===== src/rtl/mtf_ctrl_pkg.sv =====
// Shared types and defaults for the MTF update scheduler.
// Holds the frame FSM state encoding and the neuron-index width helper.
package mtf_ctrl_pkg;

  localparam int unsigned N_NEURONS_DEF = 4;
  localparam int unsigned DW_DEF        = 8;
  localparam int unsigned TIMEOUT_DEF   = 255;

  typedef enum logic [1:0] {
    ST_IDLE   = 2'd0,
    ST_ISSUE  = 2'd1,
    ST_WAIT   = 2'd2,
    ST_COMMIT = 2'd3
  } state_e;

  function automatic int unsigned idx_width(input int unsigned n);
    return (n < 2) ? 1 : $clog2(n);
  endfunction

endpackage


===== src/rtl/mtf_update_scheduler_if.sv =====
// Request/response handshake between the scheduler and the shared MTF engine.
// The scheduler drives the request side; the engine answers with done/spike.
interface mtf_update_scheduler_if #(
  parameter int unsigned N_NEURONS = mtf_ctrl_pkg::N_NEURONS_DEF,
  parameter int unsigned DW        = mtf_ctrl_pkg::DW_DEF
);
  localparam int unsigned IW = mtf_ctrl_pkg::idx_width(N_NEURONS);

  logic          eng_start;
  logic [IW-1:0] eng_idx;
  logic [DW-1:0] eng_i_ext;
  logic          eng_done;
  logic          eng_spike;

  modport master (output eng_start, eng_idx, eng_i_ext, input eng_done, eng_spike);
  modport slave  (input eng_start, eng_idx, eng_i_ext, output eng_done, eng_spike);

endinterface


===== src/rtl/mtf_inhib_sat.sv =====
// Mutual-inhibition subtractor: base current minus the weight when inhibited,
// clamped at zero so a strong weight never wraps to a large current.
module mtf_inhib_sat #(
  parameter int unsigned DW = 8
) (
  input  logic [DW-1:0] i_base,
  input  logic [DW-1:0] i_weight,
  input  logic          i_inhibit,
  output logic [DW-1:0] o_current
);

  logic [DW-1:0] w_sub;

  assign w_sub     = i_inhibit ? i_weight : '0;
  assign o_current = (w_sub > i_base) ? '0 : i_base - w_sub;

endmodule


===== src/rtl/mtf_update_scheduler.sv =====
// Time-multiplexes one MTF update engine across N_NEURONS neurons per tick,
// applying pairwise mutual inhibition from the previous frame's spikes.
module mtf_update_scheduler #(
  parameter int unsigned N_NEURONS = mtf_ctrl_pkg::N_NEURONS_DEF,
  parameter int unsigned DW        = mtf_ctrl_pkg::DW_DEF,
  parameter int unsigned TIMEOUT   = mtf_ctrl_pkg::TIMEOUT_DEF
) (
  input  logic                                           clk,
  input  logic                                           reset,
  input  logic                                           tick,
  input  logic                                           enable,
  input  logic                                           cfg_we,
  input  logic [mtf_ctrl_pkg::idx_width(N_NEURONS)-1:0]  cfg_addr,
  input  logic [DW-1:0]                                  cfg_data,
  input  logic [DW-1:0]                                  inhib_w,
  input  logic                                           err_clr,
  mtf_update_scheduler_if.master                         eng,
  output logic [N_NEURONS-1:0]                           spikes,
  output logic                                           frame_valid,
  output logic                                           busy,
  output logic                                           overrun,
  output logic                                           timeout_err
);
  import mtf_ctrl_pkg::*;

  localparam int unsigned IW = idx_width(N_NEURONS);
  localparam int unsigned CW = $clog2(TIMEOUT + 1);

  state_e               r_state;
  logic [IW-1:0]        r_idx;
  logic [CW-1:0]        r_wait_cnt;
  logic [DW-1:0]        r_i_base [N_NEURONS];
  logic [N_NEURONS-1:0] r_prev_spikes;
  logic [N_NEURONS-1:0] r_spike_acc;
  logic [N_NEURONS-1:0] r_spikes;
  logic                 r_eng_start;
  logic [IW-1:0]        r_eng_idx;
  logic [DW-1:0]        r_eng_i_ext;
  logic                 r_frame_done;
  logic                 r_frame_valid;
  logic                 r_busy;
  logic                 r_overrun;
  logic                 r_timeout_err;

  logic [IW-1:0]        w_next_idx;
  logic [DW-1:0]        w_i_ext;

  // Index about to be issued: only meaningful on the IDLE->ISSUE and COMMIT->ISSUE edges.
  assign w_next_idx = (r_state == ST_COMMIT) ? r_idx + IW'(1) : '0;

  mtf_inhib_sat #(.DW(DW)) u_inhib (
    .i_base    (r_i_base[w_next_idx]),
    .i_weight  (inhib_w),
    .i_inhibit (r_prev_spikes[w_next_idx ^ IW'(1)]),
    .o_current (w_i_ext)
  );

  // NOTE: the base-current file is reset because a frame may start before any
  // configuration write, and the engine must then see zero current, never X.
  always_ff @(posedge clk) begin
    if (reset) begin
      for (int i = 0; i < N_NEURONS; i++) r_i_base[i] <= '0;
    end else if (cfg_we) begin
      r_i_base[cfg_addr] <= cfg_data;
    end
  end

  always_ff @(posedge clk) begin
    if (reset) begin
      r_state       <= ST_IDLE;
      r_idx         <= '0;
      r_wait_cnt    <= '0;
      r_prev_spikes <= '0;
      r_spike_acc   <= '0;
      r_spikes      <= '0;
      r_eng_start   <= 1'b0;
      r_eng_idx     <= '0;
      r_eng_i_ext   <= '0;
      r_frame_done  <= 1'b0;
      r_frame_valid <= 1'b0;
      r_busy        <= 1'b0;
      r_overrun     <= 1'b0;
      r_timeout_err <= 1'b0;
    end else begin
      // NOTE: these defaults are overridden by later non-blocking assignments in
      // the case below; the last one scheduled wins, which gives set-over-clear.
      r_eng_start   <= 1'b0;
      r_frame_done  <= 1'b0;
      r_frame_valid <= r_frame_done;
      if (err_clr) r_timeout_err <= 1'b0;
      if (tick && r_busy) r_overrun <= 1'b1;
      else if (err_clr)   r_overrun <= 1'b0;

      case (r_state)
        ST_IDLE: begin
          if (tick && enable) begin
            r_state     <= ST_ISSUE;
            r_busy      <= 1'b1;
            r_idx       <= w_next_idx;
            r_eng_idx   <= w_next_idx;
            r_eng_i_ext <= w_i_ext;
            r_eng_start <= 1'b1;
          end
        end
        ST_ISSUE: begin
          r_state    <= ST_WAIT;
          r_wait_cnt <= '0;
        end
        ST_WAIT: begin
          if (eng.eng_done) begin
            r_spike_acc[r_idx] <= eng.eng_spike;
            r_state            <= ST_COMMIT;
          end else if (r_wait_cnt == CW'(TIMEOUT - 1)) begin
            r_spike_acc[r_idx] <= 1'b0;
            r_timeout_err      <= 1'b1;
            r_state            <= ST_COMMIT;
          end else begin
            r_wait_cnt <= r_wait_cnt + CW'(1);
          end
        end
        ST_COMMIT: begin
          if (r_idx == IW'(N_NEURONS - 1)) begin
            r_spikes      <= r_spike_acc;
            r_prev_spikes <= r_spike_acc;
            r_frame_done  <= 1'b1;
            r_busy        <= 1'b0;
            r_state       <= ST_IDLE;
          end else begin
            r_state     <= ST_ISSUE;
            r_idx       <= w_next_idx;
            r_eng_idx   <= w_next_idx;
            r_eng_i_ext <= w_i_ext;
            r_eng_start <= 1'b1;
          end
        end
        default: r_state <= ST_IDLE;
      endcase
    end
  end

  assign eng.eng_start = r_eng_start;
  assign eng.eng_idx   = r_eng_idx;
  assign eng.eng_i_ext = r_eng_i_ext;
  assign spikes        = r_spikes;
  assign frame_valid   = r_frame_valid;
  assign busy          = r_busy;
  assign overrun       = r_overrun;
  assign timeout_err   = r_timeout_err;

endmodule


===== src/flat_wrapper.sv =====
// flat-port wrapper written by rule: the top's interface ports become plain ports
module mtf_update_scheduler_flat import mtf_ctrl_pkg::*;
#(
  parameter int unsigned N_NEURONS = mtf_ctrl_pkg::N_NEURONS_DEF,
  parameter int unsigned DW        = mtf_ctrl_pkg::DW_DEF,
  parameter int unsigned TIMEOUT   = mtf_ctrl_pkg::TIMEOUT_DEF
)
  (clk, reset, tick, enable, cfg_we, cfg_addr, cfg_data, inhib_w, err_clr, spikes, frame_valid, busy, overrun, timeout_err, eng_eng_start, eng_eng_idx, eng_eng_i_ext, eng_eng_done, eng_eng_spike);
  mtf_update_scheduler_if #(.N_NEURONS(N_NEURONS), .DW(DW)) eng_i ();
  input  logic clk;
  input  logic reset;
  input  logic tick;
  input  logic enable;
  input  logic cfg_we;
  input  logic [mtf_ctrl_pkg::idx_width(N_NEURONS)-1:0] cfg_addr;
  input  logic [DW-1:0] cfg_data;
  input  logic [DW-1:0] inhib_w;
  input  logic err_clr;
  output logic [N_NEURONS-1:0] spikes;
  output logic frame_valid;
  output logic busy;
  output logic overrun;
  output logic timeout_err;
  output wire logic [$bits(eng_i.eng_start)-1:0] eng_eng_start;
  output wire logic [$bits(eng_i.eng_idx)-1:0] eng_eng_idx;
  output wire logic [$bits(eng_i.eng_i_ext)-1:0] eng_eng_i_ext;
  input wire logic [$bits(eng_i.eng_done)-1:0] eng_eng_done;
  input wire logic [$bits(eng_i.eng_spike)-1:0] eng_eng_spike;
  assign eng_eng_start = eng_i.eng_start;
  assign eng_eng_idx = eng_i.eng_idx;
  assign eng_eng_i_ext = eng_i.eng_i_ext;
  assign eng_i.eng_done = eng_eng_done;
  assign eng_i.eng_spike = eng_eng_spike;
  mtf_update_scheduler #(.N_NEURONS(N_NEURONS), .DW(DW), .TIMEOUT(TIMEOUT)) u_core (.clk(clk), .reset(reset), .tick(tick), .enable(enable), .cfg_we(cfg_we), .cfg_addr(cfg_addr), .cfg_data(cfg_data), .inhib_w(inhib_w), .err_clr(err_clr), .eng(eng_i), .spikes(spikes), .frame_valid(frame_valid), .busy(busy), .overrun(overrun), .timeout_err(timeout_err));
endmodule

===== config.mk =====
export PLATFORM = ihp-sg13g2
export DESIGN_NAME = mtf_update_scheduler_flat
export DESIGN_NICKNAME = d
export VERILOG_FILES = /design/src/rtl/mtf_ctrl_pkg.sv /design/src/rtl/mtf_update_scheduler_if.sv /design/src/rtl/mtf_inhib_sat.sv /design/src/rtl/mtf_update_scheduler.sv /design/src/flat_wrapper.sv
export SDC_FILE = /design/constraint.sdc
export NUM_CORES = 1
export LEC_CHECK = 0
export BUFFER_PORTS_ARGS = -buffer_cell sg13g2_buf_2
export CAP_MARGIN = 20
export CORE_MARGIN = 20
export CORE_UTILIZATION = 45
export DETAILED_ROUTE_END_ITERATION = 8
export PLACE_DENSITY = 0.67
export RECOVER_POWER = 100
export SYNTH_ARGS = -nofsm -noshare
export SYNTH_HDL_FRONTEND = slang
export SYNTH_SLANG_ARGS = --single-unit

===== constraint.sdc =====
create_clock -name clk -period 2 [get_ports clk]
set_input_delay 0 -clock clk [delete_from_list [all_inputs] [get_ports clk]]
set_output_delay 0 -clock clk [all_outputs]
set_load 0.02 [all_outputs]

# --- Word-level counts from Yosys, hierarchy flattened ---
# Memory sizes are Yosys's and may differ from the RTL's.
# Index checks and enable logic that the tools add are counted.
word_totals:
  mem_count: 1
  ram_bits: 32
  reg_bits: 34
  in_bits: 26
  latch_bits: 0
  romBits: 0
  out_inout_bits: 19
mem_list:
  columns: ["name", "depth", "word_bits", "rd", "rd_ports_with_merged_regs", "write_ports", "line", "source"]
  rows:
  - ["u_core.r_i_base", 4, 8, 1, 0, 4, "mtf_update_scheduler.sv:32", "logic [DW-1:0] r_i_base [N_NEURONS];"]
classes:
  magnitude_cmp: 4
  muxes: 45
  add_sub_neg: 3
  n_mul: 0
  shifts: 0
  eq_ne: 11
  n_bitwise: 4
  n_div: 0
  reduce_logical: 16
op_table:
  columns: ["op", "count"]
  rows:
  - ["$mux 8", 7]
  - ["$pmux 8 s2", 2]
  - ["$mux 1", 20]
  - ["$mux 2", 7]
  - ["$reduce_and 3->1", 3]
  - ["$add 8x1->8 const B", 1]
  - ["$eq 8x8->1 const B", 1]
  - ["$gt 8x8->1", 1]
  - ["$mux 4", 2]
  - ["$ne 2x2->1 const B", 4]
  - ["$pmux 2 s4", 1]
  - ["$reduce_bool 2->1", 4]
  - ["$reduce_or 8->1", 1]
  - ["$sub 8x8->8", 1]
  - ["$eq 2x2->1 const B", 3]
  - ["$lt 2x3->1 const B", 2]
  - ["$reduce_and 2->1", 3]
  - ["$and 4x4->4", 1]
  - ["$bwmux 4", 1]
  - ["$not 4->4", 1]
  - ["$pmux 1 s2", 2]
  - ["$pmux 2 s2", 1]
  - ["$logic_and 1x1->1", 3]
  - ["$ne 3x2->1 const B", 1]
  - ["9 further kinds", 10]

# --- Depth between registers and ports, before layout ---
# Gate-level depths: netlist of the first run.
logic_depth:
  depth_word: 10
  depth_mapped: 16
  depth_no_buf: 10

# --- Cells and area by module ---
# From an unflattened synthesis of the first run, not the netlist that was laid out.
unflattened:
  cells_unflattened: 434
  hier_area_um2: 7086.8
by_module_without_submodules:
  columns: ["mod", "area_per_inst_um2", "instances", "cells_per_inst"]
  rows:
  - ["mtf_update_scheduler", 5936.6, 1, 320]
  - ["mtf_inhib_sat", 1150.2, 1, 114]

# --- Worst setup path before layout of the first run ---
# Ideal clock, no wire load.
synth_path:
  path_type: "register to register"
  startpoint: "reg, netlist name u_core.eng.eng_idx[0]"
  endpoint: "reg u_core.r_eng_i_ext[3] (netlist: u_core.eng.eng_i_ext[3])"
  t_arrival_ns: 1.893
  path_slack_ns: -0.021
  period_less_slack_ns: 2.021
  setup_ns: 0.128
  required_ns: 1.872
  path_buffers: 5
  path_stages_with_launch: 16
  cell_sequence: "dfrbpq_1 > nand3b_1 > buf_4 > mux2_1 > a22oi_1 > buf_4 > a221oi_1 > or3_1 > buf_4 > a221oi_1 > buf_4 > nand2_2 > a221oi_1 > a221oi_1 > buf_4 > o21ai_1"
synth_lines:
  columns: ["item", "line", "source"]
  rows:
  - ["to (signal assigned)", "mtf_update_scheduler.sv:101", "r_eng_i_ext <= w_i_ext;"]
  - ["to (signal assigned)", "mtf_update_scheduler.sv:132", "r_eng_i_ext <= w_i_ext;"]
  - ["to (decl)", "mtf_update_scheduler.sv:38", "logic [DW-1:0] r_eng_i_ext;"]

==> results of run 1 <==
## cell type report
| class | count | area, um2 |
|---|---|---|
| Clock inverter | 14 | 76.20 |
| Sequential cell | 66 | 3237 |
| Timing Repair Buffer | 139 | 1357 |
| Clock buffer | 17 | 391.9 |
| Inverter | 12 | 68.95 |
| Multi-Input combinational cell | 328 | 3473 |
| Fill cell | 837 | 6129 |
| Tie cell | 66 | 479.0 |
## stage by stage
stage	setup WS [ps]	total power (W)	cells
2_1_floorplan	2.953	0.002005	503
3_3_place_gp	13.96	0.002052	571
3_5_place_dp	-131.3	0.002057	571
4_1_cts	-21.16	0.003122	641
5_1_grt	-278.8	0.003208	642
6_report	-137.9	0.003099	642
## worst max path at each step
stage	cells past startpoint	to
floorplan	14	u_core.eng.eng_i_ext[0]$_SDFFE_PP0P_
global placement	14	u_core.eng.eng_i_ext[2]$_SDFFE_PP0P_
detailed placement	13	u_core.eng.eng_i_ext[1]$_SDFFE_PP0P_
CTS	14	u_core.eng.eng_i_ext[1]$_SDFFE_PP0P_
global route	15	u_core.eng.eng_i_ext[7]$_SDFFE_PP0P_
finish	15	u_core.eng.eng_i_ext[7]$_SDFFE_PP0P_
## kinds of logic after synthesis
kind of cell	after synthesis	synth area share (%)
other	1	0.1012
xor gates and xnor gates	15	3.035
and+or+nand+nor	203	25.01
AOI/OAI and AO/OA	80	11.20
DFF	66	45.07
buffers and inverters	43	6.879
muxes	30	8.700
## synthesized netlist by cell type, drive strengths merged, types with 5 or more instances
cell	instances	share of area, %
dfrbpq	66	45
nor2b	29	3.7
nor2	35	3.6
a221oi	9	1.8
a21oi	34	4.4
o21ai	28	3.5
and3	5	0.89
nor3	17	2.3
nand2	56	5.8
nand3b	7	1.2
inv	12	0.96
nand3	9	1.1
xor2	7	1.4
a22oi	5	0.76
xnor2	8	1.6
buf	31	5.9
mux2	26	6.6
nand2b	17	2.1
and2	10	1.3
## critical path: stages (launching register included)
cell and delay [ps]:
sg13g2_dfrbpq_2 200, sg13g2_nand3b_1 80, sg13g2_buf_4 100, sg13g2_mux2_1 170
sg13g2_a22oi_1 180, sg13g2_buf_1 120, sg13g2_a221oi_1 70, sg13g2_or3_1 180
sg13g2_a221oi_1 160, sg13g2_buf_2 140, sg13g2_nand2_2 60, sg13g2_a221oi_1 210
sg13g2_buf_1 120, sg13g2_buf_1 70, sg13g2_nand3_1 70, sg13g2_a21oi_1 80
## metal layers
layer | up-vias | global-route usage [%] | part of all wire [%]
Metal4 | 0 | 0 | 2.1
Metal3 | 51 | 10.41 | 42
Metal2 | 1552 | 17.82 | 56
Metal1 | 1885 | - | -
Metal5 | - | 0 | 0
## state kept, by name, summed over array words and instances (netlist names)
register	flops
u_core.busy	1
u_core.eng.eng_i_ext	8
u_core.eng.eng_idx	2
u_core.eng.eng_start	1
u_core.frame_valid	1
u_core.overrun	1
u_core.r_frame_done	1
u_core.r_i_base	32
u_core.r_prev_spikes	4
u_core.r_spike_acc	4
u_core.r_state	2
u_core.r_wait_cnt	8
u_core.timeout_err	1
## timing repair
action                                  4_1_cts  5_1_grt
resized for setup                             6        3
pin swaps                                    13        9
endpoints found under the setup margin        8        8
hold buffers                                 28        0
setup buffers                                11        2
endpoints found under the hold margin        42        0
gates cloned                                  0        0
## power by group through the flow
stage               registers, W  clock network, W  logic, W
finish                   0.00184           0.00102  0.000240
global route             0.00184           0.00110  0.000264
CTS                      0.00184           0.00105  0.000235
detailed placement       0.00186                 0  0.000199
global placement         0.00186                 0  0.000195
floorplan                0.00186                 0  0.000147
==> Flow_metrics.wiki, run 1 <==
{| class="wikitable"
! Metric !! Value
|-
| # diodes || 0
|-
| Internal portion of total power || 0.002565 W
|-
| Routed wl Metal3 || 5647 um
|-
| Proportion of power drawn by flip-flops and latches || 59.3%
|-
| Remaining antenna violation count || 0
|-
| Hold path cells || 4
|-
| Number of instances in the synthesized netlist || 438
|-
| Number of different library cells in the post-synthesis netlist || 41
|-
| Predominant post-synthesis flop cell || sg13g2_dfrbpq_1
|-
| Vias in the first global route || 3,664
|-
| Total number of nets in the final design || 656
|-
| Tcrit/Tclk final || 106.9%
|-
| Die height || 166.3 um
|-
| Amount of wire on Metal4 after detailed routing || 289 um
|-
| Number of cells on the worst reg-to-reg path || 15
|-
| Rel. slew slack || 76.70%
|-
| Layout overhead on the synthesized area || 26.61%
|-
| P_sw || 0.0005339 W
|-
| Max-cap violations || 0
|-
| Total number of yosys warnings || 1
|-
| Worst flop-to-flop path startpoint || u_core.eng.eng_idx[0]$_SDFFE_PP0P_
|-
| Clock transition at path regs || 30 ps
|-
| # H-tree levels || 4
|-
| Top-Level Pins || 45
|-
| Residual DRC count || 0
|-
| Endpoint of the worst hold-timing path || u_core.r_i_base[3][0]$_DFFE_PP_
|-
| Tapcells || 0
|-
| Worst-case vdd ir drop || 4.812 mV
|-
| Worst reg2reg setup slack || -140 ps
|-
| Total Die Area || 27,640 um2
|-
| Critical Path Sink Type || register
|-
| Initial Util || 47.16%
|-
| Endpoint of the worst-slack reg-to-reg timing path || u_core.eng.eng_i_ext[7]$_SDFFE_PP0P_
|-
| Final Core Density || 59.71%
|-
| Instance area after placement || 8052 um2
|-
| Fin Hold WS || 46.54 ps
|-
| Final Setup Violations || 8
|-
| Hold Startpoint || cfg_we
|-
| First-pass GRT wire length || 22,150 um
|-
| Final wirelength || 13,550 um
|-
| Synthesized area per cell || 16.38 um2
|-
| Share of synthesized area occupied by flip-flops and latches || 45.07%
|-
| Final worst setup slack || -137.9 ps
|-
| Fraction of final layout cells with drive strength greater than 1 || 11.68%
|-
| Final Hold Fails || 0
|-
| Outcome || complete, but fails checks
|-
| Cell Pwr Density || 341.2 nW/um2
|-
| Pins Over Slew Limit || 0
|-
| Source of the critical timing path || u_core.eng.eng_idx[0]$_SDFFE_PP0P_
|-
| Highest-count cells in the layout ignoring fill and taps || 73 x sg13g2_buf_1, 66 x sg13g2_tiehi, 64 x sg13g2_dfrbpq_1, 53 x sg13g2_nand2_1, 35 x sg13g2_buf_2
|-
| Worst-Skew Late Latency || 340 ps
|-
| Clock period minus final worst setup slack || 2138 ps
|-
| Number of buffers on the longest clock path || 2
|-
| Std-Cell Rows || 32
|-
| X dimension of the die || 166.3 um
|-
| Top achievable clock speed || 467.8 MHz
|-
| Worst Setup Path Type || reg2reg
|-
| Pin count of the biggest net entering global routing || 17
|-
| Type of origin of the critical path || register
|-
| Global route total overflow || 0
|-
| Switching Share || 17.23%
|-
| Commonest non-fill, non-tap cell in the layout || sg13g2_buf_1
|-
| Number of max-fanout violations in the final report || 1
|-
| Count of clock tree sinks || 66
|-
| Port Buffers || 44
|-
| Netlist area before placement || 7174 um2
|-
| WP data required || 2210 ps
|-
| Combinational cell fraction of total power || 7.7%
|-
| Maximum clock skew at final layout || 6.298 ps
|-
| Sum of routed wire segments on Metal2 || 7616 um
|-
| Per-cell routed wire length || 21.11 um
|-
| Tightest Hold Check Type || in2reg
|-
| GP Congestion || 0.4923
|-
| Count of state elements after synthesis || 66
|-
| Signal arrival time at the worst endpoint || 2350 ps
|-
| Final total negative setup slack || -946.4 ps
|-
| Post-layout instance area || 9083 um2
|-
| Total CTS buffers || 17
|-
| Detailed placer's ending HPWL || 10,220 um
|-
| RSZ-0062 raised after global routing || true
|-
| Biggest fanout along the worst timing path || 5
|-
| Clock tree from TritonCTS || built
|-
| Worst slew pin tran || 584.2 ps
|-
| Total via count in the routed design || 3,488
|-
| Clock network fraction of design power || 32.9%
|-
| First-pass iteration count of the detailed router || 4
|-
| Clk Tree Root Cell || sg13g2_buf_4
|-
| LEAKAGE || 428.5 nW
|-
| Violations in the final reports || max-fanout violations, negative setup slack
|-
| Number of antenna violations at the first check in global routing || 0
|-
| Placeable core region || 15,210 um2
|-
| Overall track demand over capacity in global routing || 6.840%
|-
| Initial detailed-routing violation count || 178
|-
| Vias per cell || 5.433
|}
No activity file was read; power rests on OpenSTA's default activity.
==> inputs of run 2 (changes only) <==
TNS_END_PERCENT = 20   (was not set)
==> run 2 against run 1 <==
- the flow still finishes with violations (max-fanout violations, negative setup slack)
- die area unchanged
- via count about the same
- register-to-register slack about the same
- worst setup slack about the same
- utilization unchanged
- maximum frequency about the same
- cell count unchanged
- sequential share of layout area unchanged
- combinational power about the same
- critical endpoint unchanged
- largest power group unchanged
==> Flow_metrics.wiki, run 2 (synthesis gave the netlist of run 1 again) <==
{| class="wikitable"
! Metric !! Value
|-
| Worst slew pin tran || 584.2 ps
|-
| Top-Level Pins || 45
|-
| Worst-Skew Late Latency || 340 ps
|-
| Fraction of final layout cells with drive strength greater than 1 || 11.68%
|-
| Total number of nets in the final design || 656
|-
| Rel. slew slack || 76.70%
|-
| Std-Cell Rows || 32
|-
| Initial Util || 47.16%
|-
| Max-cap violations || 0
|-
| Total Die Area || 27,640 um2
|-
| Commonest non-fill, non-tap cell in the layout || sg13g2_buf_1
|-
| Clock network fraction of design power || 32.9%
|-
| Clock period minus final worst setup slack || 2138 ps
|-
| RSZ-0062 raised after global routing || true
|-
| Remaining antenna violation count || 0
|-
| Worst Setup Path Type || reg2reg
|-
| Tightest Hold Check Type || in2reg
|-
| Final Hold Fails || 0
|-
| Pin count of the biggest net entering global routing || 17
|-
| Number of antenna violations at the first check in global routing || 0
|-
| Multi-input logic area || 3473 um2
|-
| Residual DRC count || 0
|-
| Kind of cell adding the most delay to the critical path || compound AO/OA/AOI/OAI gates
|-
| Instance area after placement || 8052 um2
|-
| Tapcells || 0
|-
| Violations in the final reports || max-fanout violations, negative setup slack
|-
| Final worst setup slack || -137.9 ps
|-
| Number of max-fanout violations in the final report || 1
|-
| Initial detailed-routing violation count || 198
|-
| Post-layout instance area || 9083 um2
|-
| Worst-case vdd ir drop || 4.812 mV
|-
| Cell Pwr Density || 341.2 nW/um2
|-
| Critical Path Sink Type || register
|-
| Top achievable clock speed || 467.8 MHz
|-
| Post-Place Cells || 571
|-
| Sum of routed wire segments on Metal2 || 7616 um
|-
| Placeable core region || 15,210 um2
|-
| Fin Hold WS || 46.54 ps
|-
| Vias per cell || 5.435
|-
| Number of buffers on the longest clock path || 2
|-
| Total CTS buffers || 17
|-
| Layout Cells excl Fill || 642
|-
| WP data required || 2210 ps
|-
| Proportion of power drawn by flip-flops and latches || 59.3%
|-
| Routed wl Metal3 || 5648 um
|-
| Count of clock tree sinks || 66
|-
| Internal portion of total power || 0.002565 W
|-
| Biggest fanout along the worst timing path || 5
|-
| P_sw || 0.0005339 W
|-
| Outcome || complete, but fails checks
|-
| Detailed placer's ending HPWL || 10,220 um
|-
| Per-cell routed wire length || 21.11 um
|-
| Clock transition at path regs || 30 ps
|-
| Buf+Inv Stages, Crit Path || 5
|-
| Port Buffers || 44
|-
| Layout overhead on the synthesized area || 26.61%
|-
| Slowest cell on the critical path || sg13g2_a221oi_1
|-
| Amount of wire on Metal4 after detailed routing || 289 um
|-
| Maximum single-stage delay on the critical path || 210 ps
|-
| Flip-flop count of the largest register, all copies and words added || 32
|-
| Clk Tree Root Cell || sg13g2_buf_4
|-
| Overall track demand over capacity in global routing || 6.840%
|-
| X dimension of the die || 166.3 um
|-
| Tcrit/Tclk final || 106.9%
|-
| Global route total overflow || 0
|-
| GP Congestion || 0.4923
|-
| Highest-count cells in the layout ignoring fill and taps || 73 x sg13g2_buf_1, 66 x sg13g2_tiehi, 64 x sg13g2_dfrbpq_1, 53 x sg13g2_nand2_1, 35 x sg13g2_buf_2
|-
| Largest register by flop count || u_core.r_i_base
|-
| Final wirelength || 13,550 um
|-
| Vias in the first global route || 3,664
|-
| Signal arrival time at the worst endpoint || 2350 ps
|-
| First-pass iteration count of the detailed router || 4
|-
| Maximum clock skew at final layout || 6.298 ps
|-
| # diodes || 0
|-
| Type of origin of the critical path || register
|-
| Ordered list of cells on the worst path || nand3b_1, buf_4, mux2_1, a22oi_1, buf_1, a221oi_1, or3_1, a221oi_1, buf_2, nand2_2, a221oi_1, buf_1, buf_1, nand3_1, a21oi_1
|-
| LEAKAGE || 428.5 nW
|-
| First-pass GRT wire length || 22,150 um
|-
| Clock tree from TritonCTS || built
|-
| Sequential Area || 3237 um2
|-
| Switching Share || 17.23%
|-
| Final total negative setup slack || -959.1 ps
|-
| Die height || 166.3 um
|-
| Final Setup Violations || 8
|-
| # H-tree levels || 4
|-
| Pins Over Slew Limit || 0
|-
| Combinational cell fraction of total power || 7.7%
|-
| Total via count in the routed design || 3,489
|-
| Number of fillers in the final layout || 837
|}
==> run 2: final timing paths <==
| kind | start | to | slack [ps] | cells past startpoint |
|---|---|---|---|---|
| worst min-delay path | cfg_we | u_core.r_i_base[3][0]$_DFFE_PP_ | 50 | 4 |
| worst min register to register | u_core.r_frame_done$_SDFF_PP0_ | u_core.frame_valid$_SDFF_PP0_ | 260 | 1 |
| worst max register to register | u_core.eng.eng_idx[0]$_SDFFE_PP0P_ | u_core.eng.eng_i_ext[7]$_SDFFE_PP0P_ | -140 | 15 |
| worst max-delay path | u_core.eng.eng_idx[0]$_SDFFE_PP0P_ | u_core.eng.eng_i_ext[7]$_SDFFE_PP0P_ | -140 | 15 |
==> run 2: area by class of cell <==
type	count	share of cell area (%)
Multi-Input combinational cell	328	38.23
Sequential cell	66	35.64
Timing Repair Buffer	139	14.94
Tie cell	66	5.274
Clock buffer	17	4.315
Clock inverter	14	0.8390
Inverter	12	0.7591
==> run 2: per-stage QoR <==
stage / power (W) / setup WS, ps / util (%)
floorplan: 0.002005 / 2.953 / -
global placement: 0.002052 / 13.96 / 52.93
detailed placement: 0.002057 / -131.3 / 52.93
CTS: 0.003122 / -21.16 / 59.76
global route: 0.003208 / -278.8 / 59.71
finish: 0.003099 / -137.9 / 59.71
==> run 2: repair_timing <==
action,in CTS,in global routing
hold endpoints to repair,42,0
setup buffers,11,2
resized for setup,6,3
setup endpoints to repair,8,8
hold buffers,28,0
pin swaps,13,10
==> run 2: power by group through the flow <==
stage	logic (W)	registers [W]	clock network, W
2_1_floorplan	0.000147	0.00186	0
3_3_place_gp	0.000195	0.00186	0
3_5_place_dp	0.000199	0.00186	0
4_1_cts	0.000235	0.00184	0.00105
5_1_grt	0.000264	0.00184	0.00110
6_report	0.000240	0.00184	0.00102
==> run 2: per-layer routing <==
metal,share of wire [%],up-vias,global-route usage [%]
Metal5,0,-,0
Metal2,56,1553,17.82
Metal1,-,1885,-
Metal4,2.1,0,0
Metal3,42,51,10.41
==> run 2: worst min-delay path, stage by stage <==
cell and delay, ps:
sg13g2_buf_2 70, sg13g2_and3_1 160, sg13g2_nand2_1 70, sg13g2_a21oi_1 50
==> inputs of run 3 (changes only) <==
ABC_CLOCK_PERIOD_IN_PS = 2000   (was not set)
BUFFER_PORTS_ARGS = not set   (was -buffer_cell sg13g2_buf_2)
CORE_UTILIZATION = 35   (was 45)
DONT_BUFFER_PORTS = 1   (was not set)
PLACE_DENSITY = not set   (was 0.67)
==> run 3 against run 2 <==
- the flow still finishes with violations (max-fanout violations, negative setup slack)
- power rose by 22%
- clock skew hardly changed
- sequential power about the same
- register-to-register slack worse by 30 ps
- sequential share of layout area fell by 1.5 points
- cell count shrank 3.4%
- cell area is 4.4% higher
- maximum frequency fell by 1.5%
- routed wire length rose by 8.7%
- via count grew 2.3%
- global-route usage shrank 0.79 points
- critical path type unchanged
- critical endpoint is now u_core.eng.eng_i_ext[5]$_SDFFE_PP0P_
- largest power group unchanged
==> Flow_metrics.wiki, run 3 (synthesis gave the netlist of run 1 again) <==
{| class="wikitable"
! Metric !! Value
|-
| Top-Level Pins || 45
|-
| Flip-flop count of the largest register, all copies and words added || 32
|-
| Placeable core region || 19,940 um2
|-
| Worst slack after detailed placement || -71.99 ps
|-
| Vias in the first global route || 3,522
|-
| Top achievable clock speed || 460.8 MHz
|-
| Clock transition at path regs || 30 ps
|-
| X dimension of the die || 183.2 um
|-
| RSZ-0062 raised after global routing || true
|-
| # H-tree levels || 4
|-
| Final wirelength || 14,730 um
|-
| Overall track demand over capacity in global routing || 6.050%
|-
| # diodes || 0
|-
| Cell Pwr Density || 398.9 nW/um2
|-
| Pin count of the biggest net entering global routing || 33
|-
| Clock period minus final worst setup slack || 2170 ps
|-
| Outcome || complete, but fails checks
|-
| First-pass GRT wire length || 22,900 um
|-
| Violations in the final reports || max-fanout violations, negative setup slack
|-
| Final worst setup slack || -170.3 ps
|-
| Rel. slew slack || 74.26%
|-
| LEAKAGE || 711.5 nW
|-
| Total via count in the routed design || 3,569
|-
| Count of clock tree sinks || 66
|-
| Total Die Area || 33,550 um2
|-
| Power after layout || 0.003783 W
|-
| Layout overhead on the synthesized area || 32.17%
|-
| Maximum clock skew at final layout || 5.951 ps
|-
| Remaining antenna violation count || 0
|-
| Biggest fanout along the worst timing path || 7
|-
| Final Setup Violations || 8
|-
| Tightest Hold Check Type || in2reg
|-
| Tapcells || 0
|-
| Total CTS buffers || 17
|-
| Highest-count cells in the layout ignoring fill and taps || 66 x sg13g2_tiehi, 63 x sg13g2_dfrbpq_1, 53 x sg13g2_nand2_1, 51 x sg13g2_dlygate4sd3_1, 50 x sg13g2_buf_1
|-
| Critical Path Sink Type || register
|-
| First-pass iteration count of the detailed router || 4
|-
| Clk Tree Root Cell || sg13g2_buf_8
|-
| Number of antenna violations at the first check in global routing || 0
|-
| Worst-case vdd ir drop || 3.709 mV
|-
| Number of max-fanout violations in the final report || 1
|-
| Std-Cell Rows || 37
|-
| Residual DRC count || 0
|-
| Pins Over Slew Limit || 0
|-
| Global route total overflow || 0
|-
| Port Buffers || 0
|-
| Clock tree from TritonCTS || built
|-
| Worst slew pin tran || 645.4 ps
|-
| GP Congestion || 0.4735
|-
| Detailed placer's ending HPWL || 10,070 um
|-
| Worst-Skew Late Latency || 290 ps
|-
| Initial detailed-routing violation count || 186
|-
| Tcrit/Tclk final || 108.5%
|-
| Number of buffers on the longest clock path || 2
|-
| Worst Setup Path Type || reg2reg
|-
| Die height || 183.2 um
|-
| WP data required || 2170 ps
|-
| Max-cap violations || 0
|-
| Fraction of final layout cells with drive strength greater than 1 || 9.355%
|-
| Signal arrival time at the worst endpoint || 2340 ps
|-
| Type of origin of the critical path || register
|-
| Largest register by flop count || u_core.r_i_base
|-
| Per-cell routed wire length || 23.76 um
|-
| Final Hold Fails || 0
|-
| Commonest non-fill, non-tap cell in the layout || sg13g2_tiehi
|-
| Vias per cell || 5.756
|-
| Initial Util || 35.98%
|-
| Total number of nets in the final design || 634
|-
| Final Core Density || 47.56%
|}
run 3: changes by cell type in the layout (fill, tap and decap cells not counted), sizes merged:
| cell | previous run | this run |
|---|---|---|
| dlygate4sd3 | 28 | 51 |
| buf | 128 | 83 |
run 3: layer usage:
layer	vias to the layer above	GRT usage [%]	routed length, um
Metal5	-	0	13
Metal4	2	0	520
Metal3	114	8.813	5907
Metal2	1607	16.27	8291
Metal1	1846	-	-
run 3: metrics by stage:
step | hold WS, ps | cells | TNS (ps) | area [um2]
after floorplan | 71.93 | 503 | 0 | 7648
after global placement | 77.07 | 521 | 0 | 7628
after detailed placement | 82.34 | 521 | -342.2 | 7628
after CTS | 4.718 | 610 | -455.6 | 9380
after global routing | 26.90 | 620 | -2310 | 9482
final | 21.54 | 620 | -1160 | 9482
run 3: path summary, 6_finish.rpt:
kind | startpoint | end | slack, ps | depth (start not counted)
max reg2reg | u_core.eng.eng_idx[0]$_SDFFE_PP0P_ | u_core.eng.eng_i_ext[5]$_SDFFE_PP0P_ | -170 | 14
max | u_core.eng.eng_idx[0]$_SDFFE_PP0P_ | u_core.eng.eng_i_ext[5]$_SDFFE_PP0P_ | -170 | 14
min | inhib_w[0] | u_core.eng.eng_i_ext[0]$_SDFFE_PP0P_ | 20 | 4
min reg2reg | u_core.r_wait_cnt[4]$_SDFFE_PP0P_ | u_core.r_wait_cnt[4]$_SDFFE_PP0P_ | 320 | 2
run 3: area by class of cell:
type,count,area [um2]
multi-input combinational,328,3495
clock inverter,14,76.20
inverter,12,68.95
timing repair buffer,117,1375
fill,1173,10460
tie,66,479.0
clock buffer,17,749.3
sequential,66,3239
run 3: what timing repair did:
| item | CTS | global route |
|---|---|---|
| hold buffers | 51 | 0 |
| endpoints found under the setup margin | 7 | 8 |
| setup buffers | 7 | 7 |
| pin swaps | 14 | 15 |
| hold endpoints to repair | 63 | 0 |
| gates resized for setup | 11 | 6 |
run 3: worst max-delay path, cell delays in order (launching register included):
cell             delay (ps)
sg13g2_dfrbpq_2         180
sg13g2_buf_2             80
sg13g2_xor2_1           160
sg13g2_and3_1           140
sg13g2_a22oi_1          120
sg13g2_buf_1            100
sg13g2_or4_1            200
sg13g2_a221oi_1         200
sg13g2_a221oi_1          80
sg13g2_buf_2            120
sg13g2_nor4_2           130
sg13g2_a221oi_1          90
sg13g2_a221oi_1         210
sg13g2_buf_4            170
sg13g2_o21ai_1           70
run 3: power breakdown:
| group | switching, W | total, W | internal (W) |
|---|---|---|---|
| sequential | 0.0000164 | 0.00185 | 0.00183 |
| clock | 0.000501 | 0.00172 | 0.00122 |
| combinational | 0.000108 | 0.000219 | 0.000110 |
